===== src/rtl/alu_prefix_pipe_if.sv =====
// alu_prefix_pipe_if: operand/result bundle between decode/execute and the ALU pipeline.
interface alu_prefix_pipe_if #(parameter int W = 64);
   logic         in_valid;
   logic [1:0]   alufun;
   logic [W-1:0] aluA;
   logic [W-1:0] aluB;
   logic         set_cc;
   logic         stall;
   logic         flush;
   logic         out_valid;
   logic [W-1:0] valE;
   logic         zf;
   logic         sf;
   logic         of;
   logic [2:0]   cc;
   modport master (output in_valid, alufun, aluA, aluB, set_cc, stall, flush,
                   input out_valid, valE, zf, sf, of, cc);
   modport slave (input in_valid, alufun, aluA, aluB, set_cc, stall, flush,
                  output out_valid, valE, zf, sf, of, cc);
endinterface


===== src/rtl/alu_prefix_pipe.sv =====
// alu_prefix_pipe: 3-stage Y86 ALU on a Kogge-Stone adder cut after CUT prefix levels.
// Requires 1 <= CUT < log2(W).
module alu_prefix_pipe #(
   parameter int W   = 64,
   parameter int CUT = 3
) (
   input logic clk,
   input logic rst_n,
   alu_prefix_pipe_if.slave bus
);
   localparam int L = $clog2(W);
   logic         sub;
   logic [W-1:0] a_x;
   assign sub = bus.alufun == 2'd1;
   assign a_x = sub ? ~bus.aluA : bus.aluA;
   logic         v1, s1_cin, s1_scc, s1_as, s1_bs;
   logic [1:0]   s1_fn;
   logic [W-1:0] s1_p, s1_g, s1_lr;
   logic         v2, s2_cin, s2_scc, s2_as, s2_bs;
   logic [1:0]   s2_fn;
   logic [W-1:0] s2_p, s2_lr, s2_gg, s2_pp;
   logic         v3, s3_z, s3_s, s3_o, s3_scc;
   logic [W-1:0] s3_val;
   logic [2:0]   cc_q;
   logic [W-1:0] gi [L];
   logic [W-1:0] pi [L];
   logic [W-1:0] go [L];
   logic [W-1:0] po [L];
   // Each level is a row of green nodes at distance 2^k; ~(~p << d) feeds ones into the pass-through low bits.
   for (genvar k = 0; k < L; k++) begin : g_lvl
      if (k == 0) begin : g_src1
         assign gi[k] = s1_g;
         assign pi[k] = s1_p;
      end else if (k == CUT) begin : g_src2
         assign gi[k] = s2_gg;
         assign pi[k] = s2_pp;
      end else begin : g_chain
         assign gi[k] = go[k-1];
         assign pi[k] = po[k-1];
      end
      assign go[k] = gi[k] | (pi[k] & (gi[k] << (1 << k)));
      assign po[k] = pi[k] & ~(~pi[k] << (1 << k));
   end
   logic [W-1:0] c, sum, res;
   logic         of_n;
   assign c    = {go[L-1][W-2:0] | (po[L-1][W-2:0] & {(W-1){s2_cin}}), s2_cin};
   assign sum  = s2_p ^ c;
   assign res  = s2_fn[1] ? s2_lr : sum;
   assign of_n = (s2_fn == 2'd0) ? (s2_as == s2_bs) & (sum[W-1] != s2_bs) :
                 (s2_fn == 2'd1) ? (s2_as != s2_bs) & (sum[W-1] != s2_bs) : 1'b0;
   always_ff @(posedge clk or negedge rst_n) begin
      if (!rst_n) begin
         v1     <= 1'b0;
         s1_cin <= 1'b0;
         s1_scc <= 1'b0;
         s1_as  <= 1'b0;
         s1_bs  <= 1'b0;
         s1_fn  <= '0;
         s1_p   <= '0;
         s1_g   <= '0;
         s1_lr  <= '0;
         v2     <= 1'b0;
         s2_cin <= 1'b0;
         s2_scc <= 1'b0;
         s2_as  <= 1'b0;
         s2_bs  <= 1'b0;
         s2_fn  <= '0;
         s2_p   <= '0;
         s2_lr  <= '0;
         s2_gg  <= '0;
         s2_pp  <= '0;
         v3     <= 1'b0;
         s3_z   <= 1'b0;
         s3_s   <= 1'b0;
         s3_o   <= 1'b0;
         s3_scc <= 1'b0;
         s3_val <= '0;
         cc_q   <= 3'b100;
      end else if (!bus.stall) begin
         v1     <= bus.in_valid & ~bus.flush;
         s1_cin <= sub;
         s1_scc <= bus.set_cc;
         s1_as  <= bus.aluA[W-1];
         s1_bs  <= bus.aluB[W-1];
         s1_fn  <= bus.alufun;
         s1_p   <= bus.aluB ^ a_x;
         s1_g   <= bus.aluB & a_x;
         s1_lr  <= bus.alufun[0] ? bus.aluB ^ bus.aluA : bus.aluB & bus.aluA;
         v2     <= v1 & ~bus.flush;
         s2_cin <= s1_cin;
         s2_scc <= s1_scc;
         s2_as  <= s1_as;
         s2_bs  <= s1_bs;
         s2_fn  <= s1_fn;
         s2_p   <= s1_p;
         s2_lr  <= s1_lr;
         s2_gg  <= go[CUT-1];
         s2_pp  <= po[CUT-1];
         v3     <= v2 & ~bus.flush;
         s3_z   <= res == '0;
         s3_s   <= res[W-1];
         s3_o   <= of_n;
         s3_scc <= s2_scc;
         s3_val <= res;
         if (!bus.flush && v3 && s3_scc) cc_q <= {s3_z, s3_s, s3_o};
      end
   end
   assign bus.out_valid = v3;
   assign bus.valE      = s3_val;
   assign bus.zf        = s3_z;
   assign bus.sf        = s3_s;
   assign bus.of        = s3_o;
   assign bus.cc        = cc_q;
endmodule


===== src/flat_wrapper.sv =====
// flat-port wrapper written by rule: the top's interface ports become plain ports
module alu_prefix_pipe_flat 
#(
   parameter int W   = 64,
   parameter int CUT = 3
)
  (clk, rst_n, bus_in_valid, bus_alufun, bus_aluA, bus_aluB, bus_set_cc, bus_stall, bus_flush, bus_out_valid, bus_valE, bus_zf, bus_sf, bus_of, bus_cc);
  alu_prefix_pipe_if #(.W(W)) bus_i ();
  input logic clk;
  input logic rst_n;
  input wire logic [$bits(bus_i.in_valid)-1:0] bus_in_valid;
  input wire logic [$bits(bus_i.alufun)-1:0] bus_alufun;
  input wire logic [$bits(bus_i.aluA)-1:0] bus_aluA;
  input wire logic [$bits(bus_i.aluB)-1:0] bus_aluB;
  input wire logic [$bits(bus_i.set_cc)-1:0] bus_set_cc;
  input wire logic [$bits(bus_i.stall)-1:0] bus_stall;
  input wire logic [$bits(bus_i.flush)-1:0] bus_flush;
  output wire logic [$bits(bus_i.out_valid)-1:0] bus_out_valid;
  output wire logic [$bits(bus_i.valE)-1:0] bus_valE;
  output wire logic [$bits(bus_i.zf)-1:0] bus_zf;
  output wire logic [$bits(bus_i.sf)-1:0] bus_sf;
  output wire logic [$bits(bus_i.of)-1:0] bus_of;
  output wire logic [$bits(bus_i.cc)-1:0] bus_cc;
  assign bus_i.in_valid = bus_in_valid;
  assign bus_i.alufun = bus_alufun;
  assign bus_i.aluA = bus_aluA;
  assign bus_i.aluB = bus_aluB;
  assign bus_i.set_cc = bus_set_cc;
  assign bus_i.stall = bus_stall;
  assign bus_i.flush = bus_flush;
  assign bus_out_valid = bus_i.out_valid;
  assign bus_valE = bus_i.valE;
  assign bus_zf = bus_i.zf;
  assign bus_sf = bus_i.sf;
  assign bus_of = bus_i.of;
  assign bus_cc = bus_i.cc;
  alu_prefix_pipe #(.W(W), .CUT(CUT)) u_core (.clk(clk), .rst_n(rst_n), .bus(bus_i));
endmodule

===== config.mk =====
export PLATFORM = asap7
export DESIGN_NAME = alu_prefix_pipe_flat
export DESIGN_NICKNAME = d
export VERILOG_FILES = /design/src/rtl/alu_prefix_pipe_if.sv /design/src/rtl/alu_prefix_pipe.sv /design/src/flat_wrapper.sv
export SDC_FILE = /design/constraint.sdc
export NUM_CORES = 1
export LEC_CHECK = 0
export ABC_AREA = 0
export CAP_MARGIN = 15
export CELL_PAD_IN_SITES_DETAIL_PLACEMENT = 0
export CELL_PAD_IN_SITES_GLOBAL_PLACEMENT = 1
export CORE_MARGIN = 3
export CORE_UTILIZATION = 55
export CORNER = BC
export CTS_CLUSTER_SIZE = 8
export DETAILED_ROUTE_END_ITERATION = 8
export DONT_BUFFER_PORTS = 1
export PLACE_DENSITY_LB_ADDON = 0.1
export SLEW_MARGIN = 20
export SYNTH_ARGS = -nofsm -noshare
export SYNTH_HDL_FRONTEND = slang
export SYNTH_SLANG_ARGS = --single-unit

===== constraint.sdc =====
# times in ps, capacitances in fF
create_clock -name clk -period 770 [get_ports clk]
set_clock_uncertainty 15 [all_clocks]
set_input_delay 0 -clock clk [delete_from_list [all_inputs] [get_ports clk]]
set_output_delay 0 -clock clk [all_outputs]
set_load 0.5 [all_outputs]

==> impl_metrics.xml, run 1 <==
<?xml version="1.0" encoding="UTF-8"?>
<metrics>
  <group name="run_status">
    <metric name="status" unit="">finished with violations</metric>
    <metric name="violations" unit="">hold timing, slew limit</metric>
  </group>
  <group name="sta">
    <metric name="timing.final.crit_period" unit="ps">394.2</metric>
    <metric name="maxSlewViolCount" unit="">39</metric>
    <metric name="hold_slack" unit="ps">-5.298</metric>
    <metric name="fmax" unit="MHz">2537</metric>
    <metric name="finalSetupViolCount" unit="">0</metric>
    <metric name="final-hold-violation-count" unit="">5</metric>
    <metric name="worst_pin_slew" unit="ps">355.2</metric>
    <metric name="final_critical_path_setup_slack" unit="ps">375.8</metric>
    <metric name="timing.final.crit_share" unit="">0.5119</metric>
    <metric name="relSlewSlack" unit="">-0.1101</metric>
    <metric name="total_negative_setup_slacks" unit="ps">0</metric>
    <metric name="grt_setup_unrepaired" unit="">no</metric>
  </group>
  <group name="floorplanning">
    <metric name="die_width" unit="um">34.37</metric>
    <metric name="top_level_ports" unit="">207</metric>
    <metric name="rows" unit="">104</metric>
    <metric name="start_util" unit="">0.5571</metric>
    <metric name="die_height" unit="um">34.37</metric>
    <metric name="die-area" unit="um^2">1181</metric>
    <metric name="floorplan.core_area" unit="um^2">794.6</metric>
  </group>
  <group name="clock_tree">
    <metric name="post-cts-setup-buffer-count" unit="">0</metric>
    <metric name="clkSlewWorstSetupHoldPaths" unit="ps">8</metric>
    <metric name="number_of_cts_inserted_buffers" unit="">76</metric>
    <metric name="clock_tree.root_cell" unit="">BUFx8_ASAP7_75t_R</metric>
    <metric name="postCtsHoldBufs" unit="">772</metric>
    <metric name="cts-root-to-sink-buffers" unit="">3</metric>
    <metric name="tritoncts" unit="">built</metric>
    <metric name="clkLatencyLatePin" unit="ps">78</metric>
    <metric name="htree_num_levels" unit="">3</metric>
    <metric name="clock-sinks" unit="">529</metric>
  </group>
  <group name="synthesis">
    <metric name="synth-warning-count" unit="">1</metric>
    <metric name="post_synth_main_area_contributors" unit="">DFFASRHQNx1_ASAP7_75t_R (45%), AO21x1_ASAP7_75t_R (7.6%), OA21x2_ASAP7_75t_R (7.0%)</metric>
    <metric name="avgSynthCellArea" unit="um^2">0.1409</metric>
    <metric name="yosysUniqueCellTypes" unit="">36</metric>
    <metric name="synth_largest_area_cell" unit="">DFFASRHQNx1_ASAP7_75t_R</metric>
    <metric name="synth_cells" unit="">3142</metric>
    <metric name="flip_flop_and_latch_count_after_synthesis" unit="">529</metric>
    <metric name="area_share_of_the_largest_cell_type_after_synthesis" unit="">0.4530</metric>
    <metric name="sequential_area_share_after_synthesis" unit="">0.4530</metric>
    <metric name="synthesis.area" unit="um^2">442.6</metric>
  </group>
  <group name="critical_path">
    <metric name="worst_reg2reg_path_length_in_cells" unit="">10</metric>
    <metric name="worst_ep_arrival_time" unit="ps">435</metric>
    <metric name="critical_path.max_fanout" unit="">26</metric>
    <metric name="regToRegEndpoint" unit="">u_core.bus.zf</metric>
    <metric name="worst_ep_required_time" unit="ps">811</metric>
    <metric name="cp-start-kind" unit="">register</metric>
    <metric name="worst_setup_path_end_kind" unit="">register</metric>
    <metric name="worst-r2r-setup-slack" unit="ps">376</metric>
    <metric name="critical_r2r_launch" unit="">u_core.s2_fn[1]</metric>
    <metric name="timing_worst_setup_path_type" unit="">register to register</metric>
  </group>
  <group name="pwr">
    <metric name="share_comb_of_total_power" unit="">0.291</metric>
    <metric name="sequentialPowerShare" unit="">0.324</metric>
    <metric name="p_leak" unit="nW">308.2</metric>
    <metric name="power_switching_share" unit="">0.3077</metric>
    <metric name="p_sw" unit="mW">1.086</metric>
    <metric name="p_int" unit="mW">2.443</metric>
    <metric name="peakVddDrop" unit="uV">2508</metric>
    <metric name="post-layout-total-power" unit="mW">3.529</metric>
    <metric name="power.share.clock" unit="">0.385</metric>
    <metric name="power_density" unit="nW/um^2">6083</metric>
  </group>
  <group name="detailed_routing">
    <metric name="wirelength_per_cell" unit="um">2.538</metric>
    <metric name="drt_iter0_markers" unit="">949</metric>
    <metric name="avgViaCountPerCell" unit="">7.346</metric>
    <metric name="drt_first_pass_iters" unit="">4</metric>
    <metric name="postRouteWirelength" unit="um">12890</metric>
    <metric name="ant_nets" unit="">0</metric>
    <metric name="route.vias.total" unit="">37319</metric>
    <metric name="detailed_route_drc_error_count" unit="">0</metric>
  </group>
  <group name="cells_and_area">
    <metric name="syn_to_final_growth" unit="%">31.08</metric>
    <metric name="nNetsFinal" unit="">4948</metric>
    <metric name="fin_cells" unit="">5080</metric>
    <metric name="drive_above_1_share" unit="">0.4540</metric>
    <metric name="finish.utilization" unit="">0.7302</metric>
    <metric name="final-seq-area" unit="um^2">200.5</metric>
    <metric name="antenna_cells_inserted" unit="">0</metric>
    <metric name="fillCellCount" unit="">3616</metric>
    <metric name="post-route-cell-area" unit="um^2">580.2</metric>
    <metric name="multi_input_comb_area" unit="um^2">211.6</metric>
  </group>
  <group name="place">
    <metric name="place_worst_setup_slack" unit="ps">346.6</metric>
    <metric name="total_half_perimeter_wirelength_after_legalization_and_detailed_placement" unit="um">7886</metric>
    <metric name="detailed_place.area" unit="um^2">463.7</metric>
    <metric name="gp_congestion" unit="">0.6032</metric>
    <metric name="io_buffer_count" unit="">0</metric>
    <metric name="numPlacedInstances" unit="">3773</metric>
  </group>
  <group name="hold_path">
    <metric name="hold-path-cell-count" unit="">4</metric>
    <metric name="min-delay-path-class" unit="">input pin to register</metric>
    <metric name="timing.hold.worst_endpoint" unit="">u_core.s2_lr[21]</metric>
    <metric name="timing.hold.worst.start" unit="">bus_stall</metric>
  </group>
  <group name="global_route">
    <metric name="maximum_number_of_pins_on_one_net_before_global_route_repair" unit="">301</metric>
    <metric name="first_global_vias" unit="">30985</metric>
    <metric name="grt_pass1_wl" unit="um">17560</metric>
    <metric name="gr-usage-all-layers" unit="">0.1157</metric>
    <metric name="grt_overflow_total" unit="">0</metric>
  </group>
  <group name="run">
    <metric name="max-cap-violations" unit="">0</metric>
  </group>
</metrics>
-- final cells by class --
cell class,instances,share of cell area
clock inverters,6,0.001834
tie cells,529,0.03988
inverters,407,0.03076
well taps,261,0.01312
repair buffers,1235,0.1631
flip-flops and latches,529,0.3456
clock buffers,79,0.04099
multi-input cells,2034,0.3647
-- how the worst max path moves through the flow --
stage	startpoint	endpoint	slack, ps	cells after the start
floorplan	u_core.s2_cin	u_core.bus.zf	482	10
detailed placement	u_core.s2_fn[1]	u_core.bus.zf	347	9
global placement	u_core.s2_fn[1]	u_core.bus.zf	355	9
finish	u_core.s2_fn[1]	u_core.bus.zf	376	10
global route	u_core.s2_fn[1]	u_core.bus.zf	370	10
CTS	u_core.s2_fn[1]	u_core.bus.zf	338	9
-- power by group through the flow --
stage	clock network [mW]	registers (mW)	logic [mW]
after floorplan	0	1.10	0.707
after global placement	0	1.15	0.778
after detailed placement	0	1.15	0.786
after CTS	1.36	1.14	0.938
after global routing	1.40	1.15	1.07
final	1.36	1.14	1.03
-- sequential cells by signal, summed over array words and instances, names as in the netlist, 2 cells and up --
name,cells
u_core.s2_fn,2
u_core.s2_p,63
u_core.s1_lr,64
u_core.bus.cc,3
u_core.s1_fn,2
u_core.bus.valE,64
u_core.s2_pp,63
u_core.s1_p,64
u_core.s1_g,63
u_core.s2_gg,63
u_core.s2_lr,64
-- logic make-up (layout without fill, tap and decap cells) --
kind of cell              after synthesis  in the layout  share of synthesized area
and+or+nand+nor                       893            893                     0.1836
AOI/OAI and AO/OA                     909            909                     0.2102
other                                   1            529                 0.00009882
DFF                                   529            529                     0.4530
xor gates and xnor gates              232            232                    0.08406
buffers and inverters                 578           1727                    0.06897
-- synthesized netlist by cell type --
master,instances
AND5x1_ASAP7_75t_R,14
OA21x2_ASAP7_75t_R,303
DFFASRHQNx1_ASAP7_75t_R,529
NOR2x1_ASAP7_75t_R,76
AOI21x1_ASAP7_75t_R,30
INVx2_ASAP7_75t_R,1
OAI21x1_ASAP7_75t_R,49
OA31x2_ASAP7_75t_R,1
AO32x1_ASAP7_75t_R,32
OR4x1_ASAP7_75t_R,42
OR3x1_ASAP7_75t_R,92
AO22x1_ASAP7_75t_R,3
BUFx2_ASAP7_75t_R,162
AND4x1_ASAP7_75t_R,37
NAND2x1_ASAP7_75t_R,176
AND2x2_ASAP7_75t_R,228
OA211x2_ASAP7_75t_R,34
OA222x2_ASAP7_75t_R,6
AO21x1_ASAP7_75t_R,385
BUFx3_ASAP7_75t_R,7
OA22x2_ASAP7_75t_R,13
AO32x2_ASAP7_75t_R,1
AO211x2_ASAP7_75t_R,1
AND3x1_ASAP7_75t_R,149
BUFx6f_ASAP7_75t_R,2
NAND3x1_ASAP7_75t_R,4
OR2x2_ASAP7_75t_R,44
OAI22x1_ASAP7_75t_R,33
XOR2x2_ASAP7_75t_R,73
OR5x1_ASAP7_75t_R,22
NOR3x1_ASAP7_75t_R,9
AO31x2_ASAP7_75t_R,2
INVx1_ASAP7_75t_R,406
XNOR2x2_ASAP7_75t_R,159
TIEHIx1_ASAP7_75t_R,1
AO221x1_ASAP7_75t_R,16
-- worst max-delay path, stage by stage (launching register included) --
cell                     delay, ps
DFFASRHQNx1_ASAP7_75t_R         71
INVx2_ASAP7_75t_R               44
BUFx16f_ASAP7_75t_R             33
BUFx3_ASAP7_75t_R               33
OR3x1_ASAP7_75t_R               29
AOI21x1_ASAP7_75t_R             10
OR5x1_ASAP7_75t_R               19
AND4x1_ASAP7_75t_R              24
AND5x1_ASAP7_75t_R              30
AND5x1_ASAP7_75t_R              29
AO32x2_ASAP7_75t_R              21
-- cells in the final DEF, fill, tap and decap left out, types with 76 or more instances in the layout --
| cell type | n |
|---|---|
| INVx1_ASAP7_75t_R | 405 |
| AND2x2_ASAP7_75t_R | 228 |
| DFFASRHQNx1_ASAP7_75t_R | 529 |
| OA21x2_ASAP7_75t_R | 303 |
| OR3x1_ASAP7_75t_R | 92 |
| TIEHIx1_ASAP7_75t_R | 529 |
| NOR2x1_ASAP7_75t_R | 76 |
| AO21x1_ASAP7_75t_R | 385 |
| NAND2x1_ASAP7_75t_R | 175 |
| AND3x1_ASAP7_75t_R | 149 |
| BUFx2_ASAP7_75t_R | 1214 |
| XNOR2x2_ASAP7_75t_R | 159 |
-- metal layers --
layer / GRT usage / wire [um] / up-vias
M3: 0.2338 / 6416 / 3027
M2: 0.2649 / 4310 / 20695
M6: 0 / 1 / 0
M7: 0 / 0 / -
M5: 0.02721 / 431 / 2
M1: - / - / 13295
M4: 0.03853 / 1734 / 300
No activity file was read; power rests on OpenSTA's default activity.
==> inputs of run 2 (changes only) <==
CORE_UTILIZATION = 52   (was 55)
clock period = 408 ps   (was 770 ps; I/O delays follow)
==> run 2 against run 1 <==
Effect of this change:
- the flow finishes with violations (hold timing, slew limit, setup timing)
- via count fell by 0.36%
- clock power rose by 88%
- design area rose by 1.0%
- register-to-register slack got worse by 330 ps
- flip-flop and latch count did not move
- hold slack improved by 4.8 ps
- non-clock buffer count rose by 52
- final cell count rose by 1.2%
- combinational power rose by 90%
- die area rose by 4.8%
- critical path depth rose by 4
- sequential share of layout area fell by 0.35 points
- critical endpoint is now u_core.s2_pp[53]
==> impl_metrics.xml, run 2 (synthesis gave the netlist of run 1 again) <==
<?xml version="1.0" encoding="UTF-8"?>
<metrics>
  <group name="cells_and_area">
    <metric name="layout_commonest_cell" unit="">BUFx2_ASAP7_75t_R</metric>
    <metric name="multi_input_comb_area" unit="um^2">211.6</metric>
    <metric name="finish.utilization" unit="">0.6971</metric>
    <metric name="fillCellCount" unit="">4046</metric>
    <metric name="drive_above_1_share" unit="">0.4599</metric>
    <metric name="antenna_cells_inserted" unit="">0</metric>
    <metric name="syn_to_final_growth" unit="%">32.43</metric>
    <metric name="nNetsFinal" unit="">5000</metric>
    <metric name="final-seq-area" unit="um^2">200.5</metric>
    <metric name="fin_cells" unit="">5139</metric>
    <metric name="final_cell_mix" unit="">BUFx2_ASAP7_75t_R (1,243), DFFASRHQNx1_ASAP7_75t_R (529), TIEHIx1_ASAP7_75t_R (529)</metric>
  </group>
  <group name="sta">
    <metric name="maxSlewViolCount" unit="">22</metric>
    <metric name="final-hold-violation-count" unit="">1</metric>
    <metric name="relSlewSlack" unit="">-0.04440</metric>
    <metric name="timing.final.crit_period" unit="ps">452.5</metric>
    <metric name="worst_pin_slew" unit="ps">334.2</metric>
    <metric name="finalSetupViolCount" unit="">25</metric>
    <metric name="fmax" unit="MHz">2210</metric>
    <metric name="hold_slack" unit="ps">-0.4926</metric>
    <metric name="final_critical_path_setup_slack" unit="ps">-44.49</metric>
    <metric name="total_negative_setup_slacks" unit="ps">-554.6</metric>
    <metric name="timing.final.crit_share" unit="">1.109</metric>
  </group>
  <group name="pwr">
    <metric name="post-layout-total-power" unit="mW">6.674</metric>
    <metric name="sequentialPowerShare" unit="">0.322</metric>
    <metric name="p_sw" unit="mW">2.048</metric>
    <metric name="power_switching_share" unit="">0.3069</metric>
    <metric name="p_int" unit="mW">4.625</metric>
    <metric name="share_comb_of_total_power" unit="">0.293</metric>
    <metric name="power_density" unit="nW/um^2">11390</metric>
    <metric name="peakVddDrop" unit="uV">4732</metric>
    <metric name="power.share.clock" unit="">0.384</metric>
    <metric name="p_leak" unit="nW">313.0</metric>
  </group>
  <group name="clock_tree">
    <metric name="clkSlewWorstSetupHoldPaths" unit="ps">8</metric>
    <metric name="clock_tree.root_cell" unit="">BUFx8_ASAP7_75t_R</metric>
    <metric name="number_of_cts_inserted_buffers" unit="">76</metric>
    <metric name="cts-root-to-sink-buffers" unit="">3</metric>
    <metric name="clock-sinks" unit="">529</metric>
    <metric name="htree_num_levels" unit="">3</metric>
    <metric name="clkLatencyLatePin" unit="ps">79</metric>
    <metric name="tritoncts" unit="">built</metric>
    <metric name="post-cts-setup-buffer-count" unit="">0</metric>
  </group>
  <group name="place">
    <metric name="io_buffer_count" unit="">0</metric>
    <metric name="total_half_perimeter_wirelength_after_legalization_and_detailed_placement" unit="um">7956</metric>
    <metric name="numPlacedInstances" unit="">3798</metric>
    <metric name="gp_congestion" unit="">0.6163</metric>
  </group>
  <group name="global_route">
    <metric name="grt_pass1_wl" unit="um">17420</metric>
    <metric name="gr-usage-all-layers" unit="">0.1094</metric>
    <metric name="maximum_number_of_pins_on_one_net_before_global_route_repair" unit="">251</metric>
    <metric name="grt_overflow_total" unit="">0</metric>
    <metric name="first_global_vias" unit="">31033</metric>
  </group>
  <group name="critical_path">
    <metric name="cp-start-kind" unit="">input pin</metric>
    <metric name="worst_setup_path_end_kind" unit="">register</metric>
    <metric name="startpoint" unit="">bus_stall</metric>
    <metric name="worst_ep_arrival_time" unit="ps">494</metric>
    <metric name="regToRegEndpoint" unit="">u_core.bus.zf</metric>
    <metric name="critical_r2r_launch" unit="">u_core.s2_fn[1]</metric>
    <metric name="critical_path.max_fanout" unit="">146</metric>
    <metric name="worst_reg2reg_path_length_in_cells" unit="">9</metric>
    <metric name="timing_worst_setup_path_type" unit="">input pin to register</metric>
    <metric name="worst-r2r-setup-slack" unit="ps">48</metric>
    <metric name="worst_ep_required_time" unit="ps">449</metric>
  </group>
  <group name="detailed_routing">
    <metric name="highest-signal-layer" unit="">M5</metric>
    <metric name="drt_first_pass_iters" unit="">5</metric>
    <metric name="dr_wl_m4" unit="um">1669</metric>
    <metric name="avgViaCountPerCell" unit="">7.235</metric>
    <metric name="drt_iter0_markers" unit="">958</metric>
    <metric name="ant_nets" unit="">0</metric>
    <metric name="postRouteWirelength" unit="um">12640</metric>
    <metric name="route.vias.total" unit="">37183</metric>
    <metric name="drt-m2-wl" unit="um">4449</metric>
    <metric name="wl_m3" unit="um">6203</metric>
    <metric name="wirelength_per_cell" unit="um">2.459</metric>
    <metric name="detailed_route_drc_error_count" unit="">0</metric>
  </group>
  <group name="run_status">
    <metric name="status" unit="">finished with violations</metric>
    <metric name="violations" unit="">hold timing, slew limit, setup timing</metric>
  </group>
  <group name="floorplanning">
    <metric name="floorplan.core_area" unit="um^2">840.9</metric>
    <metric name="die_width" unit="um">35.18</metric>
    <metric name="top_level_ports" unit="">207</metric>
    <metric name="die-area" unit="um^2">1237</metric>
    <metric name="start_util" unit="">0.5264</metric>
    <metric name="rows" unit="">107</metric>
    <metric name="die_height" unit="um">35.18</metric>
  </group>
  <group name="hold_path">
    <metric name="timing.hold.worst_endpoint" unit="">u_core.s1_g[37]</metric>
    <metric name="hold-path-cell-count" unit="">8</metric>
    <metric name="min-delay-path-class" unit="">input pin to register</metric>
    <metric name="timing.hold.worst.start" unit="">bus_aluA[37]</metric>
  </group>
  <group name="run">
    <metric name="max-cap-violations" unit="">0</metric>
  </group>
</metrics>
-- run 2: changes by cell type in the layout (fill, tap and decap cells not counted) --
cell	previous run	this run
BUFx2_ASAP7_75t_R	1214	1243
BUFx3_ASAP7_75t_R	6	18
BUFx16f_ASAP7_75t_R	73	79
BUFx6f_ASAP7_75t_R	2	8
BUFx8_ASAP7_75t_R	10	9
-- run 2: worst max path at each step --
| stage | endpoint | slack [ps] | cells after the start |
|---|---|---|---|
| after floorplan | u_core.bus.zf | 120 | 10 |
| after global placement | u_core.bus.zf | 59 | 8 |
| after detailed placement | u_core.bus.zf | 57 | 8 |
| after CTS | u_core.bus.zf | 52 | 8 |
| after global routing | u_core.s2_pp[53] | -15 | 14 |
| final | u_core.s2_pp[53] | -44 | 14 |
-- run 2: power by group through the flow --
stage          Clock, mW  Sequential [mW]  Combinational (mW)
3_5_place_dp           0             2.16                1.50
2_1_floorplan          0             2.08                1.33
6_report            2.56             2.15                1.96
4_1_cts             2.57             2.15                1.78
3_3_place_gp           0             2.16                1.49
5_1_grt             2.63             2.16                2.04
-- run 2: through the flow --
step	setup slack [ps]	instance area, um^2
floorplan	119.5	465.7
global placement	58.99	465.8
detailed placement	56.82	465.8
CTS	51.85	547.5
global route	-15.16	586.2
finish	-44.49	586.2
-- run 2: final cells by class --
| cell class | count | area share |
|---|---|---|
| clock inverter | 6 | 0.001816 |
| tap | 268 | 0.01333 |
| clock buffer | 79 | 0.04057 |
| inverter | 407 | 0.03044 |
| sequential | 529 | 0.3421 |
| timing repair buffer | 1287 | 0.1713 |
| multi-input combinational | 2034 | 0.3610 |
| tie | 529 | 0.03947 |
-- run 2: what timing repair did --
action                     CTS  global route
hold buffers               779           463
resized for setup            0             1
hold endpoints to repair   827           211
setup endpoints to repair    0            51
-- run 2: layer usage --
layer	vias to the layer above	track usage
M6	0	0
M5	0	0.02092
M2	20761	0.2603
M4	259	0.03581
M1	13399	-
M3	2764	0.2176
M7	-	0
-- run 2: critical path, cell delays in order --
cell	delay, ps
BUFx2_ASAP7_75t_R	11
BUFx2_ASAP7_75t_R	12
BUFx2_ASAP7_75t_R	13
BUFx2_ASAP7_75t_R	14
BUFx2_ASAP7_75t_R	18
BUFx24_ASAP7_75t_R	22
BUFx16f_ASAP7_75t_R	19
BUFx24_ASAP7_75t_R	62
BUFx24_ASAP7_75t_R	31
BUFx24_ASAP7_75t_R	49
OR3x1_ASAP7_75t_R	27
OR3x1_ASAP7_75t_R	25
OR5x1_ASAP7_75t_R	36
OAI21x1_ASAP7_75t_R	7
==> inputs of run 3 (changes only) <==
--- a/config.mk
+++ b/config.mk
@@ -12,3 +12,3 @@
 export CORE_MARGIN = 3
-export CORE_UTILIZATION = 52
+export CORE_UTILIZATION = 55
 export CORNER = BC
@@ -22 +22,2 @@
 export SYNTH_SLANG_ARGS = --single-unit
+export TNS_END_PERCENT = 10
==> constraint.sdc (replaced) <==
# times in ps, capacitances in fF
create_clock -name clk -period 560 [get_ports clk]
set_clock_uncertainty 15 [all_clocks]
set_input_delay 84 -clock clk [delete_from_list [all_inputs] [get_ports clk]]
set_output_delay 84 -clock clk [all_outputs]
set_load 0.5 [all_outputs]
==> run 3 against run 2 <==
Effect of this change:
- critical endpoint unchanged
- combinational power fell by 42%
- the flow finishes with violations (slew limit)
- sequential share of layout area rose by 6.1 points
- critical path depth fell by 7
- sequential power fell by 27%
- final cell count fell by 24%
- core utilization fell by 7.1 points
- power fell by 32%
- flip-flop and latch count did not move
- clock power fell by 27%
==> impl_metrics.xml, run 3 (synthesis gave the netlist of run 1 again) <==
<?xml version="1.0" encoding="UTF-8"?>
<metrics>
  <group name="global_route">
    <metric name="maximum_number_of_pins_on_one_net_before_global_route_repair" unit="">301</metric>
    <metric name="grt-busiest-layer" unit="">M2</metric>
    <metric name="first_global_vias" unit="">27331</metric>
    <metric name="grt_overflow_total" unit="">0</metric>
    <metric name="grt.m2_usage" unit="">0.2545</metric>
    <metric name="grt_pass1_wl" unit="um">16150</metric>
    <metric name="gr-usage-all-layers" unit="">0.1068</metric>
    <metric name="globalRoutem3Util" unit="">0.2034</metric>
    <metric name="grt_util_m4" unit="">0.03975</metric>
  </group>
  <group name="critical_path">
    <metric name="worst_setup_path_end_kind" unit="">register</metric>
    <metric name="critical_path.max_fanout" unit="">124</metric>
    <metric name="cp-start-kind" unit="">input pin</metric>
    <metric name="worst_path_max_delay_cell" unit="">BUFx24_ASAP7_75t_R</metric>
    <metric name="crit_path_cell_trace" unit="">BUFx24 &gt; BUFx24 &gt; BUFx24 &gt; OR3x1 &gt; OR3x1 &gt; OR5x1 &gt; OAI21x1</metric>
    <metric name="cpMostUsedCell" unit="">BUFx24_ASAP7_75t_R</metric>
    <metric name="worst_ep_required_time" unit="ps">599</metric>
    <metric name="worst_ep_arrival_time" unit="ps">547</metric>
    <metric name="timing_worst_setup_path_type" unit="">input pin to register</metric>
    <metric name="worst-r2r-setup-slack" unit="ps">194</metric>
    <metric name="cp_top_family" unit="">simple AND/OR/NAND/NOR gates</metric>
    <metric name="longest_individual_stage_delay_on_the_worst_path" unit="ps">59</metric>
    <metric name="crit_buf_inv" unit="">3</metric>
  </group>
  <group name="clock_tree">
    <metric name="cts-root-to-sink-buffers" unit="">3</metric>
    <metric name="clock_tree.root_cell" unit="">BUFx8_ASAP7_75t_R</metric>
    <metric name="htree_num_levels" unit="">3</metric>
    <metric name="clkLatencyLatePin" unit="ps">77</metric>
    <metric name="post_cts.resized_instances" unit="">0</metric>
    <metric name="number_of_cts_inserted_buffers" unit="">76</metric>
    <metric name="clock-sinks" unit="">529</metric>
    <metric name="tritoncts" unit="">built</metric>
    <metric name="post-cts-setup-buffer-count" unit="">0</metric>
    <metric name="clkSlewWorstSetupHoldPaths" unit="ps">8</metric>
  </group>
  <group name="pwr">
    <metric name="sequentialPowerShare" unit="">0.343</metric>
    <metric name="p_int" unit="mW">3.199</metric>
    <metric name="power_density" unit="nW/um^2">9145</metric>
    <metric name="power_switching_share" unit="">0.2972</metric>
    <metric name="p_leak" unit="nW">257.7</metric>
    <metric name="share_comb_of_total_power" unit="">0.247</metric>
    <metric name="peakVddDrop" unit="uV">4061</metric>
    <metric name="p_sw" unit="mW">1.353</metric>
    <metric name="power.share.clock" unit="">0.410</metric>
  </group>
  <group name="detailed_routing">
    <metric name="wirelength_per_cell" unit="um">2.771</metric>
    <metric name="detailed_route_drc_error_count" unit="">0</metric>
    <metric name="ant_nets" unit="">0</metric>
    <metric name="postRouteWirelength" unit="um">10890</metric>
    <metric name="drt_iter0_markers" unit="">801</metric>
    <metric name="route.vias.total" unit="">31259</metric>
    <metric name="avgViaCountPerCell" unit="">7.952</metric>
    <metric name="drt_first_pass_iters" unit="">5</metric>
  </group>
  <group name="cells_and_area">
    <metric name="finish.utilization" unit="">0.6266</metric>
    <metric name="antenna_cells_inserted" unit="">0</metric>
    <metric name="final_cell_mix" unit="">DFFASRHQNx1_ASAP7_75t_R (529), TIEHIx1_ASAP7_75t_R (529), INVx1_ASAP7_75t_R (405)</metric>
    <metric name="fillCellCount" unit="">4097</metric>
    <metric name="drive_above_1_share" unit="">0.2831</metric>
    <metric name="nNetsFinal" unit="">3801</metric>
    <metric name="syn_to_final_growth" unit="%">12.47</metric>
  </group>
  <group name="sta">
    <metric name="grt_setup_unrepaired" unit="">no</metric>
    <metric name="finalSetupViolCount" unit="">0</metric>
    <metric name="timing.final.crit_period" unit="ps">508.8</metric>
    <metric name="maxSlewViolCount" unit="">64</metric>
    <metric name="relSlewSlack" unit="">-0.1262</metric>
    <metric name="worst_pin_slew" unit="ps">360.4</metric>
    <metric name="total_negative_setup_slacks" unit="ps">0</metric>
    <metric name="final-hold-violation-count" unit="">0</metric>
    <metric name="timing.final.crit_share" unit="">0.9087</metric>
    <metric name="fmax" unit="MHz">1965</metric>
  </group>
  <group name="place">
    <metric name="gp_congestion" unit="">0.6158</metric>
    <metric name="total_half_perimeter_wirelength_after_legalization_and_detailed_placement" unit="um">7681</metric>
    <metric name="io_buffer_count" unit="">0</metric>
  </group>
  <group name="floorplanning">
    <metric name="die_height" unit="um">34.37</metric>
    <metric name="die-area" unit="um^2">1181</metric>
    <metric name="floorplan.core_area" unit="um^2">794.6</metric>
    <metric name="rows" unit="">104</metric>
    <metric name="start_util" unit="">0.5571</metric>
    <metric name="die_width" unit="um">34.37</metric>
    <metric name="top_level_ports" unit="">207</metric>
  </group>
  <group name="hold_path">
    <metric name="min-delay-path-class" unit="">input pin to register</metric>
  </group>
  <group name="run_status">
    <metric name="status" unit="">finished with violations</metric>
    <metric name="violations" unit="">slew limit</metric>
  </group>
  <group name="run">
    <metric name="max-cap-violations" unit="">0</metric>
  </group>
</metrics>
==> run 3: changes by cell type in the layout (fill, tap and decap cells not counted), sizes merged <==
cell,before,now
INV,412,408
BUF,1366,170
CKINVDC,1,0
==> run 3: worst register-to-register path, delay by kind of cell, from the launching register on <==
family                 cells  stage delay (ps)
flip-flops                 1               46
buffers and inverters      3              114
AO/OA/AOI/OAI              1               21
AND/OR/NAND/NOR            5              152
==> run 3: stage by stage <==
stage | instance area [um^2] | hold slack (ps) | setup slack, ps | std cells | total power [mW]
4_1_cts | 493.8 | 0.001568 | 195.1 | 3919 | 4.535
3_3_place_gp | 464.2 | 22.06 | 137.5 | 3776 | 2.647
3_5_place_dp | 464.7 | 23.25 | 122.8 | 3777 | 2.657
2_1_floorplan | 465.7 | 21.18 | 271.5 | 3670 | 2.491
5_1_grt | 497.8 | 0.3048 | 110.6 | 3931 | 4.675
6_report | 497.8 | 0.01103 | 51.15 | 3931 | 4.553
==> run 3: final timing paths <==
| kind | start | endpoint | cells after the start |
|---|---|---|---|
| hold / removal | bus_stall | u_core.bus.valE[63] | 1 |
| hold reg to reg | u_core.s1_lr[63] | u_core.s2_lr[63] | 1 |
| max in group asynchronous | rst_n | u_core.bus.valE[38] | 4 |
| setup reg to reg | u_core.s2_fn[1] | u_core.bus.zf | 9 |
| setup / recovery | bus_stall | u_core.s2_pp[53] | 7 |
| min in group asynchronous | rst_n | u_core.s2_cin | 1 |
==> run 3: power groups by stage <==
stage | Combinational [mW] | Clock, mW | Sequential (mW)
floorplan | 0.973 | 0 | 1.52
global placement | 1.07 | 0 | 1.57
detailed placement | 1.09 | 0 | 1.57
CTS | 1.10 | 1.88 | 1.56
global route | 1.17 | 1.93 | 1.57
finish | 1.13 | 1.87 | 1.56
==> run 3: repair_timing <==
item | CTS | global route
setup endpoints to repair | 0 | 0
endpoints found under the hold margin | 123 | 10
hold buffers | 59 | 2
==> run 3: final cells by class <==
class | instances | area (um^2) | area share
repair buffers | 88 | 12.29 | 0.02469
clock buffers | 82 | 24.74 | 0.04970
tie cells | 529 | 23.14 | 0.04648
multi-input cells | 2034 | 211.6 | 0.4250
well taps | 261 | 7.611 | 0.01529
flip-flops and latches | 529 | 200.5 | 0.4028
inverters | 407 | 17.85 | 0.03585
clock inverters | 1 | 0.1021 | 0.0002050
==> run 3: routing by layer <==
layer / wire (um) / vias to the layer above
M3: 5037 / 2289
M2: 3937 / 17706
M7: 0 / -
M5: 381 / 3
M4: 1535 / 262
M1: - / 10999
M6: 2 / 0
